The PDK used here is ASAP7 with modified .lib files: the timing, capacitance and power values were changed, while the .lef, .gds and wire RC files are unchanged. All results below are for the modified .lib, and differ from what the original PDK gives.

===== src/rtl/falafel_mem_arbiter_pkg.sv =====
// Arbiter-local types: FSM encoding and requester index sizing.
package falafel_mem_arbiter_pkg;

  typedef enum logic {
    ST_IDLE  = 1'b0,
    ST_ISSUE = 1'b1
  } arb_state_e;

  // A single requester still needs a 1-bit index so the route FIFO has width.
  function automatic int idx_width(input int num_req);
    return (num_req > 1) ? $clog2(num_req) : 1;
  endfunction

endpackage


===== src/rtl/falafel_pkg.sv =====
// Shared falafel types: datapath width and the memory request record.
package falafel_pkg;

  localparam int DATA_W = 32;

  typedef struct packed {
    logic              is_write;
    logic              is_cas;
    logic [DATA_W-1:0] addr;
    logic [DATA_W-1:0] data;
    logic [DATA_W-1:0] cas_exp;
  } mem_req_t;

endpackage


===== src/rtl/falafel_mem_arbiter_if.sv =====
// External falafel memory port: one request channel, one in-order response channel.
interface falafel_mem_arbiter_if;
  import falafel_pkg::*;

  logic              mem_req_val;
  logic              mem_req_rdy;
  logic              mem_req_is_write;
  logic              mem_req_is_cas;
  logic [DATA_W-1:0] mem_req_addr;
  logic [DATA_W-1:0] mem_req_data;
  logic [DATA_W-1:0] mem_req_cas_exp;
  logic              mem_rsp_val;
  logic              mem_rsp_rdy;
  logic [DATA_W-1:0] mem_rsp_data;

  modport master (
    output mem_req_val, mem_req_is_write, mem_req_is_cas,
           mem_req_addr, mem_req_data, mem_req_cas_exp, mem_rsp_rdy,
    input  mem_req_rdy, mem_rsp_val, mem_rsp_data
  );

  modport slave (
    input  mem_req_val, mem_req_is_write, mem_req_is_cas,
           mem_req_addr, mem_req_data, mem_req_cas_exp, mem_rsp_rdy,
    output mem_req_rdy, mem_rsp_val, mem_rsp_data
  );

endinterface


===== src/rtl/falafel_fifo.sv =====
// Small synchronous FIFO; head entry is visible on pop_data_o whenever non-empty.
module falafel_fifo #(
  parameter int DATA_W      = 1,
  parameter int NUM_ENTRIES = 4
) (
  input  logic              clk_i,
  input  logic              rst_ni,
  input  logic              push_i,
  input  logic [DATA_W-1:0] push_data_i,
  input  logic              pop_i,
  output logic [DATA_W-1:0] pop_data_o,
  output logic              full_o,
  output logic              empty_o
);

  localparam int PTR_W = $clog2(NUM_ENTRIES);

  logic [DATA_W-1:0] store_q [NUM_ENTRIES];
  logic [PTR_W-1:0]  wr_ptr_q;
  logic [PTR_W-1:0]  rd_ptr_q;
  logic [PTR_W:0]    count_q;
  logic              do_push;
  logic              do_pop;

  assign do_push    = push_i && !full_o;
  assign do_pop     = pop_i && !empty_o;
  assign full_o     = (count_q == (PTR_W+1)'(NUM_ENTRIES));
  assign empty_o    = (count_q == '0);
  assign pop_data_o = store_q[rd_ptr_q];

  // Entry storage; contents are don't-care until written, so no reset.
  always_ff @(posedge clk_i) begin
    if (do_push) store_q[wr_ptr_q] <= push_data_i;
  end

  // Pointers wrap naturally because the depth is a power of two.
  always_ff @(posedge clk_i or negedge rst_ni) begin
    if (!rst_ni) begin
      wr_ptr_q <= '0;
      rd_ptr_q <= '0;
      count_q  <= '0;
    end else begin
      if (do_push) wr_ptr_q <= wr_ptr_q + PTR_W'(1);
      if (do_pop)  rd_ptr_q <= rd_ptr_q + PTR_W'(1);
      case ({do_push, do_pop})
        2'b10:   count_q <= count_q + (PTR_W+1)'(1);
        2'b01:   count_q <= count_q - (PTR_W+1)'(1);
        default: count_q <= count_q;
      endcase
    end
  end

endmodule


===== src/rtl/falafel_mem_arbiter.sv =====
// Round-robin arbiter sharing one falafel memory port; responses are steered
// back through an in-order route FIFO of grant indices.
//
//   state    | meaning
//   ---------+-----------------------------------------------------------
//   ST_IDLE  | search for a winner, grant it if the route FIFO has room
//   ST_ISSUE | slice presents the latched request until memory accepts it
module falafel_mem_arbiter
  import falafel_pkg::*;
  import falafel_mem_arbiter_pkg::*;
#(
  parameter int NUM_REQ         = 2,
  parameter int MAX_OUTSTANDING = 4
) (
  input  logic                  clk_i,
  input  logic                  rst_ni,
  input  logic [NUM_REQ-1:0]    req_val_i,
  output logic [NUM_REQ-1:0]    req_rdy_o,
  input  mem_req_t              req_i [NUM_REQ],
  output logic [NUM_REQ-1:0]    rsp_val_o,
  input  logic [NUM_REQ-1:0]    rsp_rdy_i,
  output logic [DATA_W-1:0]     rsp_data_o,
  falafel_mem_arbiter_if.master mem,
  output logic                  err_unexp_rsp_o
);

  localparam int IDX_W = idx_width(NUM_REQ);

  arb_state_e       state_q, state_d;
  logic [IDX_W-1:0] rr_ptr_q;
  logic [IDX_W-1:0] gnt_idx_q;
  logic [IDX_W-1:0] win_idx;
  logic [IDX_W-1:0] route_head;
  logic             win_found;
  logic             grant;
  logic             push;
  logic             pop;
  logic             fifo_full;
  logic             fifo_empty;
  logic             head_rdy;
  mem_req_t         slice_q;
  mem_req_t         win_req;

  // Winner search: indices at/after rr_ptr_q first, then the wrapped-around ones.
  always_comb begin
    win_found = 1'b0;
    win_idx   = '0;
    win_req   = '0;
    for (int i = 0; i < NUM_REQ; i++) begin
      if (!win_found && req_val_i[i] && (IDX_W'(i) >= rr_ptr_q)) begin
        win_found = 1'b1;
        win_idx   = IDX_W'(i);
      end
    end
    for (int i = 0; i < NUM_REQ; i++) begin
      if (!win_found && req_val_i[i]) begin
        win_found = 1'b1;
        win_idx   = IDX_W'(i);
      end
    end
    for (int i = 0; i < NUM_REQ; i++) begin
      if (win_idx == IDX_W'(i)) win_req = req_i[i];
    end
  end

  // Next-state and grant decode; a full route FIFO blocks grants outright.
  always_comb begin
    state_d   = state_q;
    grant     = 1'b0;
    push      = 1'b0;
    req_rdy_o = '0;
    case (state_q)
      ST_IDLE: begin
        if (win_found && !fifo_full) begin
          grant   = 1'b1;
          state_d = ST_ISSUE;
          for (int i = 0; i < NUM_REQ; i++) begin
            req_rdy_o[i] = (win_idx == IDX_W'(i));
          end
        end
      end
      ST_ISSUE: begin
        if (mem.mem_req_rdy) begin
          push    = 1'b1;
          state_d = ST_IDLE;
        end
      end
      default: state_d = ST_IDLE;
    endcase
  end

  // State, request slice and round-robin pointer.
  always_ff @(posedge clk_i or negedge rst_ni) begin
    if (!rst_ni) begin
      state_q   <= ST_IDLE;
      rr_ptr_q  <= '0;
      gnt_idx_q <= '0;
      slice_q   <= '0;
    end else begin
      state_q <= state_d;
      if (grant) begin
        slice_q   <= win_req;
        gnt_idx_q <= win_idx;
      end
      if (push) begin
        rr_ptr_q <= (gnt_idx_q == IDX_W'(NUM_REQ - 1)) ? '0 : gnt_idx_q + IDX_W'(1);
      end
    end
  end

  assign mem.mem_req_val      = (state_q == ST_ISSUE);
  assign mem.mem_req_is_write = slice_q.is_write;
  assign mem.mem_req_is_cas   = slice_q.is_cas;
  assign mem.mem_req_addr     = slice_q.addr;
  assign mem.mem_req_data     = slice_q.data;
  assign mem.mem_req_cas_exp  = slice_q.cas_exp;

  falafel_fifo #(
    .DATA_W      (IDX_W),
    .NUM_ENTRIES (MAX_OUTSTANDING)
  ) u_route_fifo (
    .clk_i       (clk_i),
    .rst_ni      (rst_ni),
    .push_i      (push),
    .push_data_i (gnt_idx_q),
    .pop_i       (pop),
    .pop_data_o  (route_head),
    .full_o      (fifo_full),
    .empty_o     (fifo_empty)
  );

  // Response steering to the requester at the head of the route FIFO.
  always_comb begin
    head_rdy  = 1'b0;
    rsp_val_o = '0;
    for (int i = 0; i < NUM_REQ; i++) begin
      if (route_head == IDX_W'(i)) begin
        head_rdy     = rsp_rdy_i[i];
        rsp_val_o[i] = mem.mem_rsp_val && !fifo_empty;
      end
    end
  end

  assign mem.mem_rsp_rdy = !fifo_empty && head_rdy;
  assign pop             = mem.mem_rsp_val && mem.mem_rsp_rdy;
  assign rsp_data_o      = mem.mem_rsp_data;

  // Sticky flag for a response with nothing outstanding; only reset clears it.
  always_ff @(posedge clk_i or negedge rst_ni) begin
    if (!rst_ni) begin
      err_unexp_rsp_o <= 1'b0;
    end else if (mem.mem_rsp_val && fifo_empty) begin
      err_unexp_rsp_o <= 1'b1;
    end
  end

endmodule


===== src/flat_wrapper.sv =====
// flat-port wrapper written by rule: the top's interface ports become plain ports
module falafel_mem_arbiter_flat import falafel_pkg::*; import falafel_mem_arbiter_pkg::*;
#(
  parameter int NUM_REQ         = 2,
  parameter int MAX_OUTSTANDING = 4
)
  (clk_i, rst_ni, req_val_i, req_rdy_o, req_i, rsp_val_o, rsp_rdy_i, rsp_data_o, err_unexp_rsp_o, mem_mem_req_val, mem_mem_req_is_write, mem_mem_req_is_cas, mem_mem_req_addr, mem_mem_req_data, mem_mem_req_cas_exp, mem_mem_rsp_rdy, mem_mem_req_rdy, mem_mem_rsp_val, mem_mem_rsp_data);
  falafel_mem_arbiter_if mem_i ();
  input  logic clk_i;
  input  logic rst_ni;
  input  logic [NUM_REQ-1:0] req_val_i;
  output logic [NUM_REQ-1:0] req_rdy_o;
  input  mem_req_t req_i[NUM_REQ];
  output logic [NUM_REQ-1:0] rsp_val_o;
  input  logic [NUM_REQ-1:0] rsp_rdy_i;
  output logic [DATA_W-1:0] rsp_data_o;
  output logic err_unexp_rsp_o;
  output wire logic [$bits(mem_i.mem_req_val)-1:0] mem_mem_req_val;
  output wire logic [$bits(mem_i.mem_req_is_write)-1:0] mem_mem_req_is_write;
  output wire logic [$bits(mem_i.mem_req_is_cas)-1:0] mem_mem_req_is_cas;
  output wire logic [$bits(mem_i.mem_req_addr)-1:0] mem_mem_req_addr;
  output wire logic [$bits(mem_i.mem_req_data)-1:0] mem_mem_req_data;
  output wire logic [$bits(mem_i.mem_req_cas_exp)-1:0] mem_mem_req_cas_exp;
  output wire logic [$bits(mem_i.mem_rsp_rdy)-1:0] mem_mem_rsp_rdy;
  input wire logic [$bits(mem_i.mem_req_rdy)-1:0] mem_mem_req_rdy;
  input wire logic [$bits(mem_i.mem_rsp_val)-1:0] mem_mem_rsp_val;
  input wire logic [$bits(mem_i.mem_rsp_data)-1:0] mem_mem_rsp_data;
  assign mem_mem_req_val = mem_i.mem_req_val;
  assign mem_mem_req_is_write = mem_i.mem_req_is_write;
  assign mem_mem_req_is_cas = mem_i.mem_req_is_cas;
  assign mem_mem_req_addr = mem_i.mem_req_addr;
  assign mem_mem_req_data = mem_i.mem_req_data;
  assign mem_mem_req_cas_exp = mem_i.mem_req_cas_exp;
  assign mem_mem_rsp_rdy = mem_i.mem_rsp_rdy;
  assign mem_i.mem_req_rdy = mem_mem_req_rdy;
  assign mem_i.mem_rsp_val = mem_mem_rsp_val;
  assign mem_i.mem_rsp_data = mem_mem_rsp_data;
  falafel_mem_arbiter #(.NUM_REQ(NUM_REQ), .MAX_OUTSTANDING(MAX_OUTSTANDING)) u_core (.clk_i(clk_i), .rst_ni(rst_ni), .req_val_i(req_val_i), .req_rdy_o(req_rdy_o), .req_i(req_i), .rsp_val_o(rsp_val_o), .rsp_rdy_i(rsp_rdy_i), .rsp_data_o(rsp_data_o), .mem(mem_i), .err_unexp_rsp_o(err_unexp_rsp_o));
endmodule

===== config.mk =====
export PLATFORM = asap7
export DESIGN_NAME = falafel_mem_arbiter_flat
export DESIGN_NICKNAME = d
export VERILOG_FILES = /design/src/rtl/falafel_mem_arbiter_pkg.sv /design/src/rtl/falafel_pkg.sv /design/src/rtl/falafel_mem_arbiter_if.sv /design/src/rtl/falafel_fifo.sv /design/src/rtl/falafel_mem_arbiter.sv /design/src/flat_wrapper.sv
export SDC_FILE = /design/constraint.sdc
export NUM_CORES = 1
export LEC_CHECK = 0
export BUFFER_PORTS_ARGS = -buffer_cell BUFx4_ASAP7_75t_R
export CORE_ASPECT_RATIO = 0.7
export CORE_MARGIN = 1
export CORE_UTILIZATION = 45
export CORNER = WC
export CTS_CLUSTER_DIAMETER = 10
export DETAILED_ROUTE_END_ITERATION = 12
export GPL_TIMING_DRIVEN = 0
export PLACE_DENSITY = 0.85
export REMOVE_ABC_BUFFERS = 1
export SETUP_SLACK_MARGIN = 30.0
export SYNTH_ARGS = -nofsm -noshare
export SYNTH_HDL_FRONTEND = slang
export SYNTH_HIERARCHICAL = 1
export SYNTH_MINIMUM_KEEP_SIZE = 0
export SYNTH_SLANG_ARGS = --single-unit
export WC_NLDM_LIB_FILES = /design/modified/asap7sc7p5t_AO_RVT_SS_nldm_211120.lib /design/modified/asap7sc7p5t_INVBUF_RVT_SS_nldm_220122.lib /design/modified/asap7sc7p5t_OA_RVT_SS_nldm_211120.lib /design/modified/asap7sc7p5t_SIMPLE_RVT_SS_nldm_211120.lib /design/modified/asap7sc7p5t_SEQ_RVT_SS_nldm_220123.lib

===== constraint.sdc =====
# times in ps, capacitances in fF
create_clock -name clk_i -period 450 [get_ports clk_i]
set_input_delay 45 -clock clk_i [delete_from_list [all_inputs] [get_ports clk_i]]
set_output_delay 45 -clock clk_i [all_outputs]
set_load 1 [all_outputs]

===== asap7_excerpts/config.mk =====
# Some lines of asap7/config.mk
# A value set with ?= is a default, which the design's own settings replace.
export DONT_USE_CELLS          = *x1p*_ASAP7* *xp*_ASAP7*
export DONT_USE_CELLS          += SDF* ICG*
export MIN_ROUTING_LAYER       ?= M2
export MIN_CLK_ROUTING_LAYER   ?= M4
export MAX_ROUTING_LAYER       ?= M7

===== asap7_excerpts/tech.lef =====
# Some lines of asap7/lef/asap7_tech_1x_201209.lef
LAYER M1
  TYPE ROUTING ;
  DIRECTION VERTICAL ;
  PITCH 0.036 ;
  WIDTH 0.018 ;
END M1
LAYER M2
  TYPE ROUTING ;
  DIRECTION HORIZONTAL ;
  WIDTH 0.018 ;
  PITCH 0.045 0.036 ;
END M2
LAYER M3
  TYPE ROUTING ;
  DIRECTION VERTICAL ;
  PITCH 0.036 ;
  WIDTH 0.018 ;
END M3
LAYER M4
  TYPE ROUTING ;
  DIRECTION HORIZONTAL ;
  PITCH 0.048 ;
  WIDTH 0.024 ;
END M4
LAYER M5
  TYPE ROUTING ;
  DIRECTION VERTICAL ;
  PITCH 0.048 ;
  WIDTH 0.024 ;
END M5
LAYER M6
  TYPE ROUTING ;
  DIRECTION HORIZONTAL ;
  PITCH 0.064 ;
  WIDTH 0.032 ;
END M6
LAYER M7
  TYPE ROUTING ;
  DIRECTION VERTICAL ;
  PITCH 0.064 ;
  WIDTH 0.032 ;
  TYPE ROUTING ;
  DIRECTION VERTICAL ;
END M7
# Some lines of asap7/lef/asap7sc7p5t_28_R_1x_220121a.lef
SITE asap7sc7p5t
  CLASS CORE ;
  SIZE 0.054 BY 0.270 ;
END asap7sc7p5t

===== asap7_excerpts/setRC.tcl =====
# Some lines of asap7/setRC.tcl
# kohm/um and fF/um, for estimates until the routed wires are extracted.
set_layer_rc -layer M2 -resistance 4.62311E-02 -capacitance 1.84542E-01
set_layer_rc -layer M3 -resistance 3.63251E-02 -capacitance 1.53955E-01
set_layer_rc -layer M4 -resistance 2.03083E-02 -capacitance 1.89434E-01
set_layer_rc -layer M5 -resistance 1.93005E-02 -capacitance 1.71593E-01
set_layer_rc -layer M6 -resistance 1.18619E-02 -capacitance 1.76146E-01
set_layer_rc -layer M7 -resistance 1.25311E-02 -capacitance 1.47030E-01
set_wire_rc -signal -resistance 3.23151E-02 -capacitance 1.73323E-01
set_wire_rc -clock -resistance 5.13971E-02 -capacitance 1.44549E-01

===== asap7_excerpts/modified/cells.lib =====
/* Modified .lib (not the original ASAP7 values) */
/* An excerpt, not the whole library; the values are the modified ones that the flow read. Cells:
   for some kinds of gate, the type with the most total area after synthesis of run 1. Some cells of
   the worst setup path after layout of run 1 are included. Some of that path's arcs have their
   delay table, with only the index points near the path's slews and loads. The other tables are
   samples, cut to their first index points. Units and nominal conditions, the same in each file,
   are given once. Everything else is left out. */
/* /design/modified/asap7sc7p5t_AO_RVT_SS_nldm_211120.lib (modified) */
library (asap7sc7p5t_AO_RVT_SS_nldm_211120) {
  delay_model : table_lookup;
  capacitive_load_unit (1,ff);
  leakage_power_unit : "1pW";
  time_unit : "1ps";
  voltage_unit : "1V";
  nom_voltage : 0.63;
  lu_table_template (delay_template_7x7_x1) {
    variable_1 : input_net_transition;
    variable_2 : total_output_net_capacitance;
  }
  power_lut_template (power_template_7x7_x1) {
    variable_1 : input_transition_time;
    variable_2 : total_output_net_capacitance;
  }
  cell (AO221x2_ASAP7_75t_R) {
    area : 0.16038;
    leakage_power () {
      value : 2277.87;
    }
    pin (Y) {
      direction : output;
      function : "(A1 * A2) + (B1 * B2) + (C)";
      timing () {
        related_pin : "A1";
        timing_sense : positive_unate;
        timing_type : combinational;
        cell_rise (delay_template_7x7_x1) {
          index_1 ("5, 10");
          index_2 ("1.44, 2.88");
          values ( \
            "27.7618, 32.0655", \
            "28.7051, 32.997" \
          );
        }
      }
      internal_power () {
        related_pin : "C";
        when : "(!A1 * !A2 * !B1 * !B2)";
        rise_power (power_template_7x7_x1) {
          index_1 ("5, 10, 20");
          index_2 ("1.44, 2.88");
          values ( \
            "0.203366, 0.211707", \
            "0.201565, 0.209602", \
            "0.197958, 0.204932" \
          );
        }
      }
    }
    pin (A1) {
      direction : input;
      capacitance : 0.55434;
    }
    pin (A2) {
      direction : input;
      capacitance : 0.513805;
    }
    pin (B1) {
      direction : input;
      capacitance : 0.614128;
    }
    pin (B2) {
      direction : input;
      capacitance : 0.572247;
    }
    pin (C) {
      direction : input;
      capacitance : 0.568721;
    }
  }
}
/* /design/modified/asap7sc7p5t_INVBUF_RVT_SS_nldm_220122.lib (modified) */
library (asap7sc7p5t_INVBUF_RVT_SS_nldm_211120) {
  lu_table_template (delay_template_7x7_x1) {
    variable_1 : input_net_transition;
    variable_2 : total_output_net_capacitance;
  }
  cell (BUFx12f_ASAP7_75t_R) {
    area : 0.26244;
    pin (Y) {
      direction : output;
      function : "A";
      timing () {
        related_pin : "A";
        timing_sense : positive_unate;
        timing_type : combinational;
        cell_rise (delay_template_7x7_x1) {
          index_1 ("40, 80");
          index_2 ("5.76, 11.52");
          values ( \
            "37.563, 42.0652", \
            "48.0088, 52.6451" \
          );
        }
      }
    }
    pin (A) {
      direction : input;
      capacitance : 2.58919;
    }
  }
  cell (BUFx2_ASAP7_75t_R) {
    area : 0.0729;
    leakage_power () {
      value : 980.668;
    }
    pin (Y) {
      direction : output;
      function : "A";
    }
    pin (A) {
      direction : input;
      capacitance : 0.602735;
    }
  }
  cell (BUFx6f_ASAP7_75t_R) {
    area : 0.1458;
    pin (Y) {
      direction : output;
      function : "A";
      timing () {
        related_pin : "A";
        timing_sense : positive_unate;
        timing_type : combinational;
        cell_fall (delay_template_7x7_x1) {
          index_1 ("10, 20, 40, 80");
          index_2 ("2.88, 5.76");
          values ( \
            "28.8706, 32.6531", \
            "32.8413, 36.6994", \
            "40.6852, 44.5697", \
            "52.2356, 56.4121" \
          );
        }
      }
    }
    pin (A) {
      direction : input;
      capacitance : 1.3319;
    }
  }
  cell (INVx13_ASAP7_75t_R) {
    area : 0.2187;
    pin (Y) {
      direction : output;
      function : "!A";
      timing () {
        related_pin : "A";
        timing_sense : negative_unate;
        timing_type : combinational;
        cell_rise (delay_template_7x7_x1) {
          index_1 ("10, 20, 40");
          index_2 ("11.52, 23.04");
          values ( \
            "10.8436, 15.8396", \
            "13.8057, 18.7314", \
            "18.1951, 24.7069" \
          );
        }
      }
    }
    pin (A) {
      direction : input;
      capacitance : 8.52263;
    }
  }
  cell (INVx1_ASAP7_75t_R) {
    area : 0.04374;
    leakage_power () {
      value : 636.442;
    }
    pin (Y) {
      direction : output;
      function : "!A";
    }
    pin (A) {
      direction : input;
      capacitance : 0.711882;
    }
  }
}
/* /design/modified/asap7sc7p5t_OA_RVT_SS_nldm_211120.lib (modified) */
library (asap7sc7p5t_OA_RVT_SS_nldm_211120) {
  lu_table_template (delay_template_7x7_x1) {
    variable_1 : input_net_transition;
    variable_2 : total_output_net_capacitance;
  }
  power_lut_template (power_template_7x7_x1) {
    variable_1 : input_transition_time;
    variable_2 : total_output_net_capacitance;
  }
  cell (OA31x2_ASAP7_75t_R) {
    area : 0.2187;
    leakage_power () {
      value : 1468.3;
    }
    pin (Y) {
      direction : output;
      function : "(A1 * B1) + (A2 * B1) + (A3 * B1)";
      timing () {
        related_pin : "A1";
        timing_sense : positive_unate;
        timing_type : combinational;
        cell_rise (delay_template_7x7_x1) {
          index_1 ("5, 10");
          index_2 ("1.44, 2.88, 5.76");
          values ( \
            "31.6466, 36.7143, 45.303", \
            "32.806, 37.8894, 46.45" \
          );
        }
      }
      internal_power () {
        related_pin : "B1";
        when : "(!A1 * !A2 * A3)";
        rise_power (power_template_7x7_x1) {
          index_1 ("5, 10");
          index_2 ("1.44, 2.88");
          values ( \
            "0.14747, 0.152719", \
            "0.146158, 0.151009" \
          );
        }
      }
    }
    pin (A1) {
      direction : input;
      capacitance : 0.755458;
    }
    pin (A2) {
      direction : input;
      capacitance : 0.759376;
    }
    pin (A3) {
      direction : input;
      capacitance : 0.923763;
    }
    pin (B1) {
      direction : input;
      capacitance : 0.428865;
    }
  }
}
/* /design/modified/asap7sc7p5t_SIMPLE_RVT_SS_nldm_211120.lib (modified) */
library (asap7sc7p5t_SIMPLE_RVT_SS_nldm_211120) {
  lu_table_template (delay_template_7x7_x1) {
    variable_1 : input_net_transition;
    variable_2 : total_output_net_capacitance;
  }
  cell (AND4x1_ASAP7_75t_R) {
    area : 0.10206;
    leakage_power () {
      value : 788.538;
    }
    pin (Y) {
      direction : output;
      function : "(A * B * C * D)";
    }
    pin (A) {
      direction : input;
      capacitance : 0.652612;
    }
    pin (B) {
      direction : input;
      capacitance : 0.60291;
    }
    pin (C) {
      direction : input;
      capacitance : 0.598625;
    }
    pin (D) {
      direction : input;
      capacitance : 0.621248;
    }
  }
  cell (AND4x2_ASAP7_75t_R) {
    area : 0.11664;
    pin (Y) {
      direction : output;
      function : "(A * B * C * D)";
      timing () {
        related_pin : "A";
        timing_sense : positive_unate;
        timing_type : combinational;
        cell_rise (delay_template_7x7_x1) {
          index_1 ("5, 10");
          index_2 ("2.88, 5.76");
          values ( \
            "50.5513, 61.4637", \
            "51.4879, 62.4366" \
          );
        }
      }
    }
    pin (A) {
      direction : input;
      capacitance : 0.651263;
    }
    pin (B) {
      direction : input;
      capacitance : 0.601971;
    }
    pin (C) {
      direction : input;
      capacitance : 0.597689;
    }
    pin (D) {
      direction : input;
      capacitance : 0.618543;
    }
  }
  cell (NAND2x1_ASAP7_75t_R) {
    area : 0.08748;
    leakage_power () {
      value : 856.716;
    }
    pin (Y) {
      direction : output;
      function : "(!A) + (!B)";
    }
    pin (A) {
      direction : input;
      capacitance : 1.12838;
    }
    pin (B) {
      direction : input;
      capacitance : 1.12782;
    }
  }
  cell (NAND2x2_ASAP7_75t_R) {
    area : 0.1458;
    pin (Y) {
      direction : output;
      function : "(!A) + (!B)";
      timing () {
        related_pin : "A";
        timing_sense : negative_unate;
        timing_type : combinational;
        cell_rise (delay_template_7x7_x1) {
          index_1 ("40, 80, 160");
          index_2 ("2.88, 5.76, 11.52");
          values ( \
            "38.2667, 49.6028, 71.5659", \
            "51.6301, 66.2336, 89.0719", \
            "70.2486, 90.0994, 121.26" \
          );
        }
      }
    }
    pin (A) {
      direction : input;
      capacitance : 2.18529;
    }
    pin (B) {
      direction : input;
      capacitance : 2.33136;
    }
  }
  cell (NOR2x1_ASAP7_75t_R) {
    area : 0.08748;
    leakage_power () {
      value : 784.467;
    }
    pin (Y) {
      direction : output;
      function : "(!A * !B)";
    }
    pin (A) {
      direction : input;
      capacitance : 0.977813;
    }
    pin (B) {
      direction : input;
      capacitance : 0.99388;
    }
  }
  cell (NOR2x2_ASAP7_75t_R) {
    area : 0.1458;
    pin (Y) {
      direction : output;
      function : "(!A * !B)";
      timing () {
        related_pin : "B";
        timing_sense : negative_unate;
        timing_type : combinational;
        cell_fall (delay_template_7x7_x1) {
          index_1 ("40, 80, 160");
          index_2 ("1.44, 2.88");
          values ( \
            "14.7424, 18.4533", \
            "19.927, 25.1076", \
            "27.4049, 34.5793" \
          );
        }
      }
    }
    pin (A) {
      direction : input;
      capacitance : 1.88254;
    }
    pin (B) {
      direction : input;
      capacitance : 2.00431;
    }
  }
  cell (OR3x1_ASAP7_75t_R) {
    area : 0.08748;
    leakage_power () {
      value : 805.166;
    }
    pin (Y) {
      direction : output;
      function : "(A) + (B) + (C)";
      timing () {
        related_pin : "A";
        timing_sense : positive_unate;
        timing_type : combinational;
        cell_rise (delay_template_7x7_x1) {
          index_1 ("5, 10");
          index_2 ("0.72, 1.44, 2.88");
          values ( \
            "19.0583, 23.8864, 33.1382", \
            "20.786, 25.6379, 34.9332" \
          );
        }
      }
    }
    pin (A) {
      direction : input;
      capacitance : 0.67549;
    }
    pin (B) {
      direction : input;
      capacitance : 0.628411;
    }
    pin (C) {
      direction : input;
      capacitance : 0.629052;
    }
  }
  cell (TIEHIx1_ASAP7_75t_R) {
    area : 0.04374;
    leakage_power () {
      value : 0.947957;
    }
    pin (H) {
      direction : output;
      function : "1";
    }
  }
  cell (XNOR2x2_ASAP7_75t_R) {
    area : 0.16038;
    leakage_power () {
      value : 2951.96;
    }
    pin (Y) {
      direction : output;
      function : "(A * B) + (!A * !B)";
      timing () {
        related_pin : "A";
        timing_sense : positive_unate;
        timing_type : combinational;
        when : "B";
        cell_rise (delay_template_7x7_x1) {
          index_1 ("5, 10");
          index_2 ("1.44, 2.88, 5.76");
          values ( \
            "37.382, 44.2809, 56.201", \
            "38.9334, 45.8347, 57.7559" \
          );
        }
      }
    }
    pin (A) {
      direction : input;
      capacitance : 1.09165;
    }
    pin (B) {
      direction : input;
      capacitance : 1.03914;
    }
  }
}
/* /design/modified/asap7sc7p5t_SEQ_RVT_SS_nldm_220123.lib (modified) */
library (asap7sc7p5t_SEQ_RVT_SS_nldm_220123) {
  lu_table_template (delay_template_7x7) {
    variable_1 : input_net_transition;
    variable_2 : total_output_net_capacitance;
  }
  power_lut_template (passive_power_template_7x1) {
    variable_1 : input_transition_time;
  }
  cell (DFFASRHQNx1_ASAP7_75t_R) {
    area : 0.37908;
    leakage_power () {
      value : 3964.35;
    }
    pin (QN) {
      direction : output;
      function : "IQN";
      timing () {
        related_pin : "CLK";
        timing_sense : non_unate;
        timing_type : rising_edge;
        cell_fall (delay_template_7x7) {
          index_1 ("20, 40, 80");
          index_2 ("2.88, 5.76");
          values ( \
            "93.0181, 110.481", \
            "98.8949, 116.346", \
            "108.29, 125.759" \
          );
        }
      }
    }
    pin (CLK) {
      direction : input;
      capacitance : 0.403603;
      internal_power () {
        when : "(!D * !RESETN * !SETN * !QN)";
        rise_power (passive_power_template_7x1) {
          index_1 ("5, 10");
          values ( \
            "0.341751, 0.339221" \
          );
        }
      }
    }
    pin (D) {
      direction : input;
      capacitance : 0.490864;
    }
    pin (RESETN) {
      direction : input;
      capacitance : 0.654743;
    }
    pin (SETN) {
      direction : input;
      capacitance : 0.954561;
    }
    ff (IQN,IQNN) {
      clear : "!SETN";
      clocked_on : "CLK";
      next_state : "!D";
      preset : "!RESETN";
    }
  }
}

(results with the modified .lib)
# Use of the excerpt's cells after synthesis of run 1
[synth_cells_by_type]
columns = ["cell", "n", "area_um2"]
rows = [
  ["DFFASRHQNx1", 109, 41.320],
  ["OA31x2", 98, 21.433],
  ["AO221x2", 98, 15.717],
  ["AND4x1", 102, 10.410],
  ["BUFx2", 98, 7.144],
  ["INVx1", 117, 5.118],
  ["BUFx12f", 10, 2.624],
  ["BUFx6f", 6, 0.875],
  ["NAND2x1", 6, 0.525],
  ["NOR2x1", 5, 0.437],
  ["OR3x1", 4, 0.350],
  ["XNOR2x2", 2, 0.321],
  ["NAND2x2", 1, 0.146],
  ["NOR2x2", 1, 0.146],
  ["AND4x2", 1, 0.117],
  ["TIEHIx1", 2, 0.087],
  ["other types (17)", 49, 5.817],
  ["all cells", 709, 112.587],
]

# Worst setup path after layout of run 1, arc by arc
# Extracted parasitics: loads include the wires, and delays are computed at the effective capacitance, not at the whole load.
[layout_launch]
kind = "register to output"
launch_clk_at_ps = 152.6
[layout_path_arcs]
columns = ["cell", "arc", "edge_in_out", "input_wire_delay_ps", "input_slew_ps", "output_load_fF", "cell_delay_ps", "t_out_ps"]
rows = [
  ["DFFASRHQNx1", "CLK to QN", "rise to fall", 0.0, 25.5, 3.40, 97.5, 250.1],
  ["NAND2x2", "A to Y", "fall to rise", 0.8, 56.7, 3.64, 46.9, 297.8],
  ["NOR2x2", "B to Y", "rise to fall", 1.2, 54.0, 2.33, 19.0, 318.0],
  ["BUFx6f", "A to Y", "fall to fall", 0.3, 29.0, 4.43, 38.0, 356.3],
  ["BUFx12f", "A to Y", "fall to fall", 1.4, 18.6, 4.28, 31.3, 389.0],
  ["BUFx12f", "A to Y", "fall to fall", 1.4, 13.8, 9.64, 32.6, 423.0],
  ["INVx13", "A to Y", "fall to rise", 1.5, 20.3, 2.77, 10.0, 434.5],
  ["AND4x2", "A to Y", "rise to rise", 0.5, 8.3, 3.93, 54.9, 489.9],
  ["BUFx12f", "A to Y", "rise to rise", 0.7, 41.1, 4.05, 36.3, 526.9],
  ["BUFx6f", "A to Y", "rise to rise", 1.2, 15.0, 1.56, 25.6, 553.7],
]
[layout_path_end]
t_arrival_ps = 554.0
required_ps = 405.0
setup_slack_ps = -149.0

(results with the modified .lib)
==> metrics.cfg, run 1 <==
[outcome]
status = finished, violations left
failed_checks = negative setup slack

[clocking]
clock_tree.buffer_depth = 2
path_clk_slew_ps = 25
h-tree-depth = 4
insertion_delay_ps = 154
clock-sinks = 113
cts_root_buffer = BUFx4
cts_buffers = 17
cts_tree = built

[finish]
synthToLayoutAreaGrowth_pct = 75.6
antenna_cells = 0
fin_nets = 1854
n_fill_cell = 752
final_util_pct = 81.0
design_area_sq_um = 198
fin_cells = 1727
drive_gt1_share_pct = 70.9

[timing]
finalClockSkew_ps = 10.1
rsz0062_at_grt = true
worst_slack_ps = -149
fmax_ghz = 1.67
final-setup-viol-count = 105
drv_slew = 0
finalHoldViolations = 0
slew-limit-headroom_pct = 16.4
min_period_ps = 599
tightestPinTransition_ps = 267
finalCritPeriodShare_pct = 133
fin_setup_tns_ps = -11815

[critical_path]
crit_top_cell = BUFx12f
r2r_setup_slack_ps = -147
r2r-start = u_core/u_route_fifo/count_q[0]
startpoint_type = flip-flop
critical-path-max-stage-delay_ps = 97
r2r_cells = 13
rr_endpoint = u_core/mem.mem_req_cas_exp[4]
worstPathCellList = NAND2x2, NOR2x2, BUFx6f, BUFx12f, BUFx12f, INVx13, AND4x2, BUFx12f, BUFx6f
cp.required_ps = 405
crit_fanout = 2
worstSetupPathType = flip-flop to output port
cp_data_arrival_time_ps = 554
critPathSlowestCell = DFFASRHQNx1
cp-end-kind = output port

[logic_synthesis]
synth_comb_area_leader = compound AO/OA/AOI/OAI gates
syn_inst = 709
yosys-top-cells-area = DFFASRHQNx1 (37%), OA31x2 (19%), AO221x2 (14%), AND4x1 (9.2%), BUFx2 (6.3%)
synth_adder_area_share_pct = 0
synth_area_sq_um = 113
synthArstFlopShare_pct = 96.5
yosysTopAreaCell = DFFASRHQNx1
ys_seq_area_share_pct = 37.7
synth_simple_gate_area_share_pct = 12.0
synth_compound_area_share_pct = 34.8
yosysWarningCount = 34
ys.flop_type = DFFASRHQNx1
synth_top_area_share_pct = 36.7
avgSynthCellArea_sq_um = 0.159
ys_types = 33
ys_seq_elements = 113
synth_xor_xnor_area_share_pct = 0.440

[place]
placed_area_sq_um = 148
gp_congestion = 0.566
dpl.hpwl_um = 2530
numPortBuffers = 308
dpl.cell_count = 1140

[detailed_routing]
via_per_inst = 7.71
wl_um = 5200
routedWlPerCell_um = 3.01
detail_route.iter0.violations = 476
drt_first_pass_iters = 4
drc = 0
vias = 13320
antenna_left = 0

[grt]
grt_use_total_pct = 15.5
grt_overflow = 0
grt_pass1_vias = 10482
grt_max_degree = 46
grt_pass1_wl_um = 6060

[hold_path]
worstHoldPathCells = 4
hold_end = u_core/mem.mem_req_data[28]
min_path_type = input pin to flip-flop
min-delay-start = req_i[60]

[floorplan]
die_w_um = 20.9
rows = 48
boundaryPins = 373
dieArea_sq_um = 318
core_sq_um = 244
die_y_um = 15.2
initial_utilization_pct = 46.1

[flow_run]
maxCapViolCount = 0

[pwr]
sw_frac_of_total_pct = 26.0
pwr-share-comb_pct = 58.1
leakage_nw = 1480
ir_worst_vdd_mv = 5.59
seq_power_share_pct = 27.2
intPower_w = 0.00190
pwr-share-clk_pct = 14.8
power.switching_w = 0.000670
cellPowerDensity_nw_per_um2 = 13000

-- per-stage QoR --
stage | setup slack (ps) | hold WS [ps] | total power, W
2_1_floorplan | -846 | 21.0 | 0.00132
3_3_place_gp | -1208 | 75.6 | 0.00174
3_5_place_dp | -348 | 76.3 | 0.00190
4_1_cts | -142 | -46.8 | 0.00241
5_1_grt | -170 | -2.01 | 0.00261
6_report | -149 | 7.48 | 0.00258
-- logic make-up (layout without fill, tap and decap cells) --
kind of cell	Yosys count	in the layout
and+or+nand+nor	135	135
AOI/OAI and AO/OA	217	217
other	2	109
xor gates and xnor gates	3	3
DFF	113	113
buffers and inverters	239	1054
-- cell type report --
class / instances / area (sq um) / share of cell area, %
repair buffers: 898 / 82.7 / 41.8
flip-flops and latches: 113 / 42.5 / 21.5
well taps: 96 / 2.80 / 1.42
clock inverters: 11 / 0.671 / 0.339
clock buffers: 21 / 4.23 / 2.14
repair inverters: 6 / 0.875 / 0.442
inverters: 118 / 5.51 / 2.79
tie cells: 109 / 4.77 / 2.41
multi-input cells: 355 / 53.7 / 27.1
-- cells in the final DEF (no fill, tap or decap), types with 3 or more instances in the layout --
| cell | netlist | final |
|---|---|---|
| AND2x2 | 4 | 3 |
| AND3x1 | 5 | 3 |
| AND4x1 | 102 | 102 |
| AO21x1 | 12 | 11 |
| AO221x2 | 98 | 98 |
| BUFx10 | 0 | 18 |
| BUFx12f | 10 | 20 |
| BUFx16f | 1 | 5 |
| BUFx2 | 98 | 529 |
| BUFx24 | 0 | 3 |
| BUFx3 | 5 | 3 |
| BUFx4 | 0 | 304 |
| BUFx4f | 1 | 3 |
| BUFx6f | 6 | 31 |
| DFFASRHQNx1 | 109 | 109 |
| DFFHQNx1 | 4 | 4 |
| INVx1 | 117 | 117 |
| INVx2 | 0 | 6 |
| INVx3 | 0 | 3 |
| INVx4 | 0 | 3 |
| NAND2x1 | 6 | 5 |
| NOR2x1 | 5 | 4 |
| OA211x2 | 4 | 4 |
| OA31x2 | 98 | 98 |
| OR3x1 | 4 | 4 |
| OR4x1 | 3 | 3 |
| TIEHIx1 | 2 | 109 |
-- worst max-delay path: cells and delay by family, from the launching register on --
family / cells / cell delay, ps
DFF: 1 / 97
buffers and inverters: 6 / 174
and+or+nand+nor: 3 / 121
-- power groups by stage --
stage / combinational, W / sequential [W] / clock, W
5_1_grt: 0.00152 / 0.000704 / 0.000389
6_report: 0.00150 / 0.000700 / 0.000380
3_5_place_dp: 0.00120 / 0.000703 / 0
2_1_floorplan: 0.000605 / 0.000715 / 0
3_3_place_gp: 0.00101 / 0.000731 / 0
4_1_cts: 0.00134 / 0.000692 / 0.000379
-- flip-flops by register name, indices dropped and copies added, names as in the netlist --
signal and count:
u_core/mem.mem_req_addr 32, u_core/mem.mem_req_cas_exp 32, u_core/mem.mem_req_data 32, u_core/u_route_fifo/store_q 4
u_core/u_route_fifo/count_q 3, u_core/u_route_fifo/rd_ptr_q 2, u_core/u_route_fifo/wr_ptr_q 2, u_core/err_unexp_rsp_o 1
u_core/gnt_idx_q 1, u_core/mem.mem_req_is_cas 1, u_core/mem.mem_req_is_write 1, u_core/mem.mem_req_val 1
u_core/rr_ptr_q 1
-- per-layer routing --
metal / track usage [%] / wire length (um) / part of all wire, % / up-vias
M5: 4.14 / 312 / 6.0 / 46
M3: 31.1 / 2490 / 48 / 1807
M7: 0 / 5 / 0.096 / -
M4: 8.29 / 951 / 18 / 324
M2: 31.5 / 1390 / 27 / 6791
M1: - / - / - / 4344
M6: 1.83 / 52 / 1.0 / 8
-- synthesized netlist by cell type, types with 2 or more instances --
cell type / number
AND2x2: 4
AND3x1: 5
AND4x1: 102
AO21x1: 12
AO221x2: 98
BUFx12f: 10
BUFx2: 98
BUFx3: 5
BUFx6f: 6
DFFASRHQNx1: 109
DFFHQNx1: 4
INVx1: 117
NAND2x1: 6
NOR2x1: 5
OA211x2: 4
OA21x2: 2
OA31x2: 98
OAI21x1: 2
OR3x1: 4
OR4x1: 3
TIEHIx1: 2
XNOR2x2: 2
-- worst max-delay path by stage --
stage                                         from                              to  slack (ps)  depth (start not counted)
floorplan                   u_core/mem.mem_req_val  u_core/u_route_fifo/count_q[1]        -846                          6
global placement            u_core/mem.mem_req_val  u_core/u_route_fifo/count_q[1]       -1208                          6
detailed placement  u_core/u_route_fifo/count_q[0]     u_core/mem.mem_req_data[29]        -348                         10
CTS                 u_core/u_route_fifo/count_q[1]                    req_rdy_o[1]        -142                          9
global route        u_core/u_route_fifo/count_q[1]                    req_rdy_o[1]        -170                          9
finish              u_core/u_route_fifo/count_q[0]                    req_rdy_o[1]        -149                          9
-- repair_timing --
item,4_1_cts,5_1_grt
hold buffers,243,258
setup buffers,23,20
resized for setup,74,21
setup endpoints to repair,115,113
gates cloned,10,3
hold endpoints to repair,167,98
pin swaps,2,2
(Power assumes the default switching activity.)
==> inputs of run 2 (changes only) <==
- BUFFER_PORTS_ARGS: -buffer_cell BUFx4_ASAP7_75t_R -> unset
- CELL_PAD_IN_SITES_DETAIL_PLACEMENT: unset -> 1
- CELL_PAD_IN_SITES_GLOBAL_PLACEMENT: unset -> 2
- CORE_UTILIZATION: 45 -> 37
- DONT_BUFFER_PORTS: unset -> 1
(results with the modified .lib)
==> run 2 against run 1 <==
  * Clock-buffer cell count is 2 higher
  * Flip-flop and latch count stayed put
  * Register-to-register slack better by 55 ps
  * The run ends with negative hold slack, negative setup slack unresolved
  * Non-clock buffer count is 400 lower
  * Global-route usage is 3.5 points lower
  * Combinational power is 25% lower
  * Via count is 18% lower
  * Maximum frequency is 7.1% higher
  * First-iteration DRC count is 20% lower
  * Power is 16% lower
==> metrics.cfg, run 2 (synthesis gave the netlist of run 1 again) <==
[outcome]
status = finished, violations left
failed_checks = negative hold slack, negative setup slack

[clocking]
cts_tree = built
clock-sinks = 113
cts_buffers = 17
path_clk_slew_ps = 26
clock_tree.buffer_depth = 2
h-tree-depth = 4
cts_root_buffer = BUFx4
insertion_delay_ps = 155

[critical_path]
crit_fanout = 6
crit_top_cell = BUFx12f
r2r_setup_slack_ps = -92
rr_endpoint = u_core/mem.mem_req_addr[11]
worstPathCellList = NAND2x2, NOR2x2, BUFx12f, INVx13, AND4x2, BUFx16f, BUFx12f
startpoint_type = flip-flop
r2r_cells = 12
critical-path-max-stage-delay_ps = 101
worstSetupPathType = flip-flop to output port
crit_buf_inv = 4
cp.required_ps = 405
r2r-start = u_core/u_route_fifo/count_q[1]
critPathTopFamily = simple AND/OR/NAND/NOR gates
cp_data_arrival_time_ps = 514
cp-end-kind = output port
critPathSlowestCell = DFFASRHQNx1

[detailed_routing]
antenna_left = 0
detail_route.iter0.violations = 379
via_per_inst = 8.14
wl_um = 4870
vias = 10954
drc = 0
routedWlPerCell_um = 3.62
drt_first_pass_iters = 4

[timing]
drv_slew = 0
tightestPinTransition_ps = 168
worst_slack_ps = -109
finalClockSkew_ps = 10.4
finalHoldViolations = 98
fmax_ghz = 1.79
finalCritPeriodShare_pct = 124
min_period_ps = 559
rsz0062_at_grt = true
hold_ws_ps = -77.6
final-setup-viol-count = 108
slew-limit-headroom_pct = 47.7

[place]
dpl_worst_slack_ps = -298
numPortBuffers = 0
dpl.hpwl_um = 2350
gp_congestion = 0.547

[finish]
multiInputGateArea_sq_um = 53.8
final_cell_mix = BUFx2 (428), INVx1 (117), DFFASRHQNx1 (109), TIEHIx1 (109), AND4x1 (102)
final_util_pct = 54.4
fin_nets = 1462
n_fill_cell = 1973
layout_commonest_cell = BUFx2
drive_gt1_share_pct = 61.6
synthToLayoutAreaGrowth_pct = 43.7
seq_area_sq_um = 42.5
antenna_cells = 0

[pwr]
cellPowerDensity_nw_per_um2 = 13400
leakage_nw = 1230
p_total_w = 0.00217
ir_worst_vdd_mv = 4.38

[floorplan]
initial_utilization_pct = 37.8
die_w_um = 22.8
die_y_um = 16.6
core_sq_um = 298
rows = 53
boundaryPins = 373
dieArea_sq_um = 379

[grt]
grt_pass1_vias = 8785
grt_use_total_pct = 12.0
grt_pass1_wl_um = 5620
grt_max_degree = 110
grt_overflow = 0

[hold_path]
worstHoldPathCells = 2
min_path_type = input pin to flip-flop
min-delay-start = req_val_i[0]
hold_end = u_core/mem.mem_req_addr[11]

[flow_run]
maxCapViolCount = 0

-- run 2: cell types whose count changed in the layout (fill, tap and decap cells not counted), moves of 3 or more --
cell     change
BUFx4      -301
BUFx4f       +4
INVx4        -3
BUFx3        +6
BUFx2      -101
INVx8        +6
BUFx12f      +8
BUFx6f      -11
-- run 2: final cells by class --
type,instances,area share (%)
tie,109,2.95
clock inverter,9,0.324
timing repair inverter,13,1.19
clock buffer,23,2.46
inverter,118,3.42
sequential,113,26.3
timing repair buffer,498,28.3
tap,106,1.91
multi-input combinational,356,33.2
-- run 2: how the worst max path moves through the flow --
stage	depth (start not counted)	slack [ps]	from	end
after global placement	6	-1255	u_core/mem.mem_req_val	u_core/u_route_fifo/count_q[1]
after floorplan	6	-846	u_core/mem.mem_req_val	u_core/u_route_fifo/count_q[1]
after global routing	7	-128	u_core/u_route_fifo/count_q[1]	req_rdy_o[1]
after detailed placement	8	-298	u_core/u_route_fifo/count_q[0]	u_core/mem.mem_req_addr[24]
after CTS	7	-104	u_core/u_route_fifo/count_q[1]	req_rdy_o[1]
final	7	-109	u_core/u_route_fifo/count_q[1]	req_rdy_o[1]
-- run 2: what timing repair did --
item,CTS,global route
hold buffers,183,225
endpoints found under the hold margin,222,154
gates cloned,18,5
setup buffers,24,19
setup endpoints to repair,116,111
pin swaps,3,6
-- run 2: per-layer routing --
layer / track usage [%] / up-vias / wire [um]
M4: 7.44 / 245 / 722
M2: 24.8 / 5924 / 1530
M6: 1.26 / 2 / 40
M5: 4.18 / 36 / 246
M7: 0 / - / 0
M1: - / 3563 / -
M3: 22.1 / 1184 / 2330
-- run 2: per-stage QoR --
| step | setup TNS (ps) | std cells | instance area [sq um] |
|---|---|---|---|
| 2_1_floorplan | -81261 | 695 | 106 |
| 3_3_place_gp | -123339 | 801 | 109 |
| 3_5_place_dp | -24634 | 838 | 116 |
| 4_1_cts | -4550 | 1095 | 140 |
| 5_1_grt | -8777 | 1345 | 162 |
| 6_report | -7924 | 1345 | 162 |
-- run 2: power breakdown --
group          switching, W  internal [W]
clock              0.000103      0.000249
combinational      0.000445      0.000671
sequential        0.0000592      0.000639
total              0.000608       0.00156
-- run 2: worst reg2reg max path, delay by kind of cell, from the launching register on --
kind,cells,stage delay [ps]
AO/OA/AOI/OAI,2,67
AND/OR/NAND/NOR,2,71
flip-flops,1,101
buffers and inverters,8,293
==> inputs of run 3 (changes only) <==
- GPL_TIMING_DRIVEN: 0 -> unset
- RECOVER_POWER: unset -> 100
(results with the modified .lib)
==> run 3 against run 2 <==
  * The run ends with negative hold slack, max-slew violations, negative setup slack unresolved
  * Register-to-register slack gained 54 ps
  * Clock power fell by 3%
  * First-iteration DRC count rose by 13%
  * Clock-buffer cell count stayed put
  * Critical endpoint is now u_core/mem.mem_req_cas_exp[7]
  * Non-clock buffer count is 64 lower
  * Clock skew increased by 5.5 ps
  * Wire length shrank 11%
==> metrics.cfg, run 3 (synthesis gave the netlist of run 1 again) <==
[clocking]
clock_tree.buffer_depth = 2
clock-sinks = 113
cts_root_buffer = BUFx4
cts_tree = built
h-tree-depth = 4
path_clk_slew_ps = 25
cts_buffers = 17
insertion_delay_ps = 160

[critical_path]
cp.required_ps = 576
crit_fanout = 63
worstSetupPathType = flip-flop to flip-flop
cp_data_arrival_time_ps = 613
startpoint_type = flip-flop
cp-end-kind = flip-flop
rr_endpoint = u_core/mem.mem_req_cas_exp[7]
r2r_setup_slack_ps = -38
r2r-start = u_core/mem.mem_req_val
r2r_cells = 5

[timing]
hold_ws_ps = -77.3
worst_slack_ps = -37.7
final-setup-viol-count = 112
drv_slew = 120
fmax_ghz = 2.05
slew-limit-headroom_pct = -31.0
finalClockSkew_ps = 15.9
finalCritPeriodShare_pct = 108
fin_setup_tns_ps = -2208
rsz0062_at_grt = true
tightestPinTransition_ps = 419
min_period_ps = 488
finalHoldViolations = 98

[detailed_routing]
routedWlPerCell_um = 3.42
vias = 10421
antenna_left = 0
via_per_inst = 8.22
drt_first_pass_iters = 5
drc = 0
detail_route.iter0.violations = 429
wl_um = 4340

[floorplan]
rows = 53
die_y_um = 16.6
boundaryPins = 373
initial_utilization_pct = 37.8
dieArea_sq_um = 379
die_w_um = 22.8
core_sq_um = 298

[finish]
layout_commonest_cell = BUFx2
multiInputGateArea_sq_um = 53.3
drive_gt1_share_pct = 58.5
n_fill_cell = 1915
fin_nets = 1384
final_cell_mix = BUFx2 (402), INVx1 (120), DFFASRHQNx1 (109), TIEHIx1 (109), AND4x1 (102)
final_util_pct = 50.4
design_area_sq_um = 150
seq_area_sq_um = 42.5
antenna_cells = 0
synthToLayoutAreaGrowth_pct = 33.2

[pwr]
ir_worst_vdd_mv = 5.07
cellPowerDensity_nw_per_um2 = 13600
leakage_nw = 1020
p_total_w = 0.00204

[place]
placed_area_sq_um = 112
dpl.hpwl_um = 2090
gp_congestion = 0.553
numPortBuffers = 0
dpl_worst_slack_ps = 6.51

[grt]
grt_use_total_pct = 10.8
grt_max_degree = 110
grt_overflow = 0
grt_pass1_wl_um = 5120
grt_pass1_vias = 8306

[hold_path]
worstHoldPathCells = 2
min_path_type = input pin to flip-flop
min-delay-start = req_i[59]
hold_end = u_core/mem.mem_req_data[27]

[flow_run]
maxCapViolCount = 0

[outcome]
failed_checks = negative hold slack, max-slew violations, negative setup slack
status = finished, violations left

-- run 3: cell count changes in the layout (fill, tap and decap cells not counted), sizes merged --
cell / change
INV: -13
BUF: -64
AND4: -1
-- run 3: layout make-up --
type                            count  share of cell area, %
Tap cell                          106                   2.06
Clock inverter                      9                  0.292
Tie cell                          109                   3.18
Clock buffer                       23                   2.59
Sequential cell                   113                   28.3
Timing Repair Buffer              434                   24.5
Multi-Input combinational cell    355                   35.6
Inverter                          118                   3.52
-- run 3: what timing repair did --
action | CTS | global route
setup endpoints to repair | 65 | 110
pin swaps | 4 | 8
endpoints found under the hold margin | 222 | 152
gates cloned | 3 | 13
setup buffers | 7 | 5
hold buffers | 173 | 213
-- run 3: metrics by stage --
| step | hold slack, ps | cells |
|---|---|---|
| 2_1_floorplan | 21.0 | 695 |
| 3_3_place_gp | 24.1 | 820 |
| 3_5_place_dp | 24.1 | 820 |
| 4_1_cts | -93.4 | 1035 |
| 5_1_grt | -88.1 | 1267 |
| 6_report | -77.3 | 1267 |
-- run 3: worst max path at each step --
| stage | startpoint | endpoint | depth (start not counted) |
|---|---|---|---|
| floorplan | u_core/mem.mem_req_val | u_core/u_route_fifo/count_q[1] | 6 |
| global placement | u_core/u_route_fifo/rd_ptr_q[1] | u_core/u_route_fifo/count_q[1] | 10 |
| detailed placement | u_core/u_route_fifo/rd_ptr_q[1] | u_core/u_route_fifo/count_q[1] | 10 |
| CTS | u_core/u_route_fifo/count_q[1] | req_rdy_o[1] | 5 |
| global route | u_core/u_route_fifo/count_q[0] | req_rdy_o[1] | 5 |
| finish | u_core/mem.mem_req_val | u_core/mem.mem_req_cas_exp[7] | 5 |
-- run 3: power by group --
part / leakage (nW) / total [W] / switching, W / internal [W]
sequential: 264 / 0.000691 / 0.0000508 / 0.000640
combinational: 716 / 0.00101 / 0.000412 / 0.000596
clock: 43.9 / 0.000343 / 0.0000996 / 0.000244
-- run 3: worst max-delay path, stage by stage (launching register included) --
cell and delay (ps):
DFFASRHQNx1 77, BUFx2 44, BUFx2 34, BUFx3 157, AND4x1 92, AO221x2 29
-- run 3: metal layers --
metal	up-vias	wire, um	global-route usage, %
M7	-	0	0
M6	0	42	1.26
M5	38	214	4.04
M4	226	711	7.15
M3	1148	1980	18.0
M2	5605	1390	23.8
M1	3404	-	-
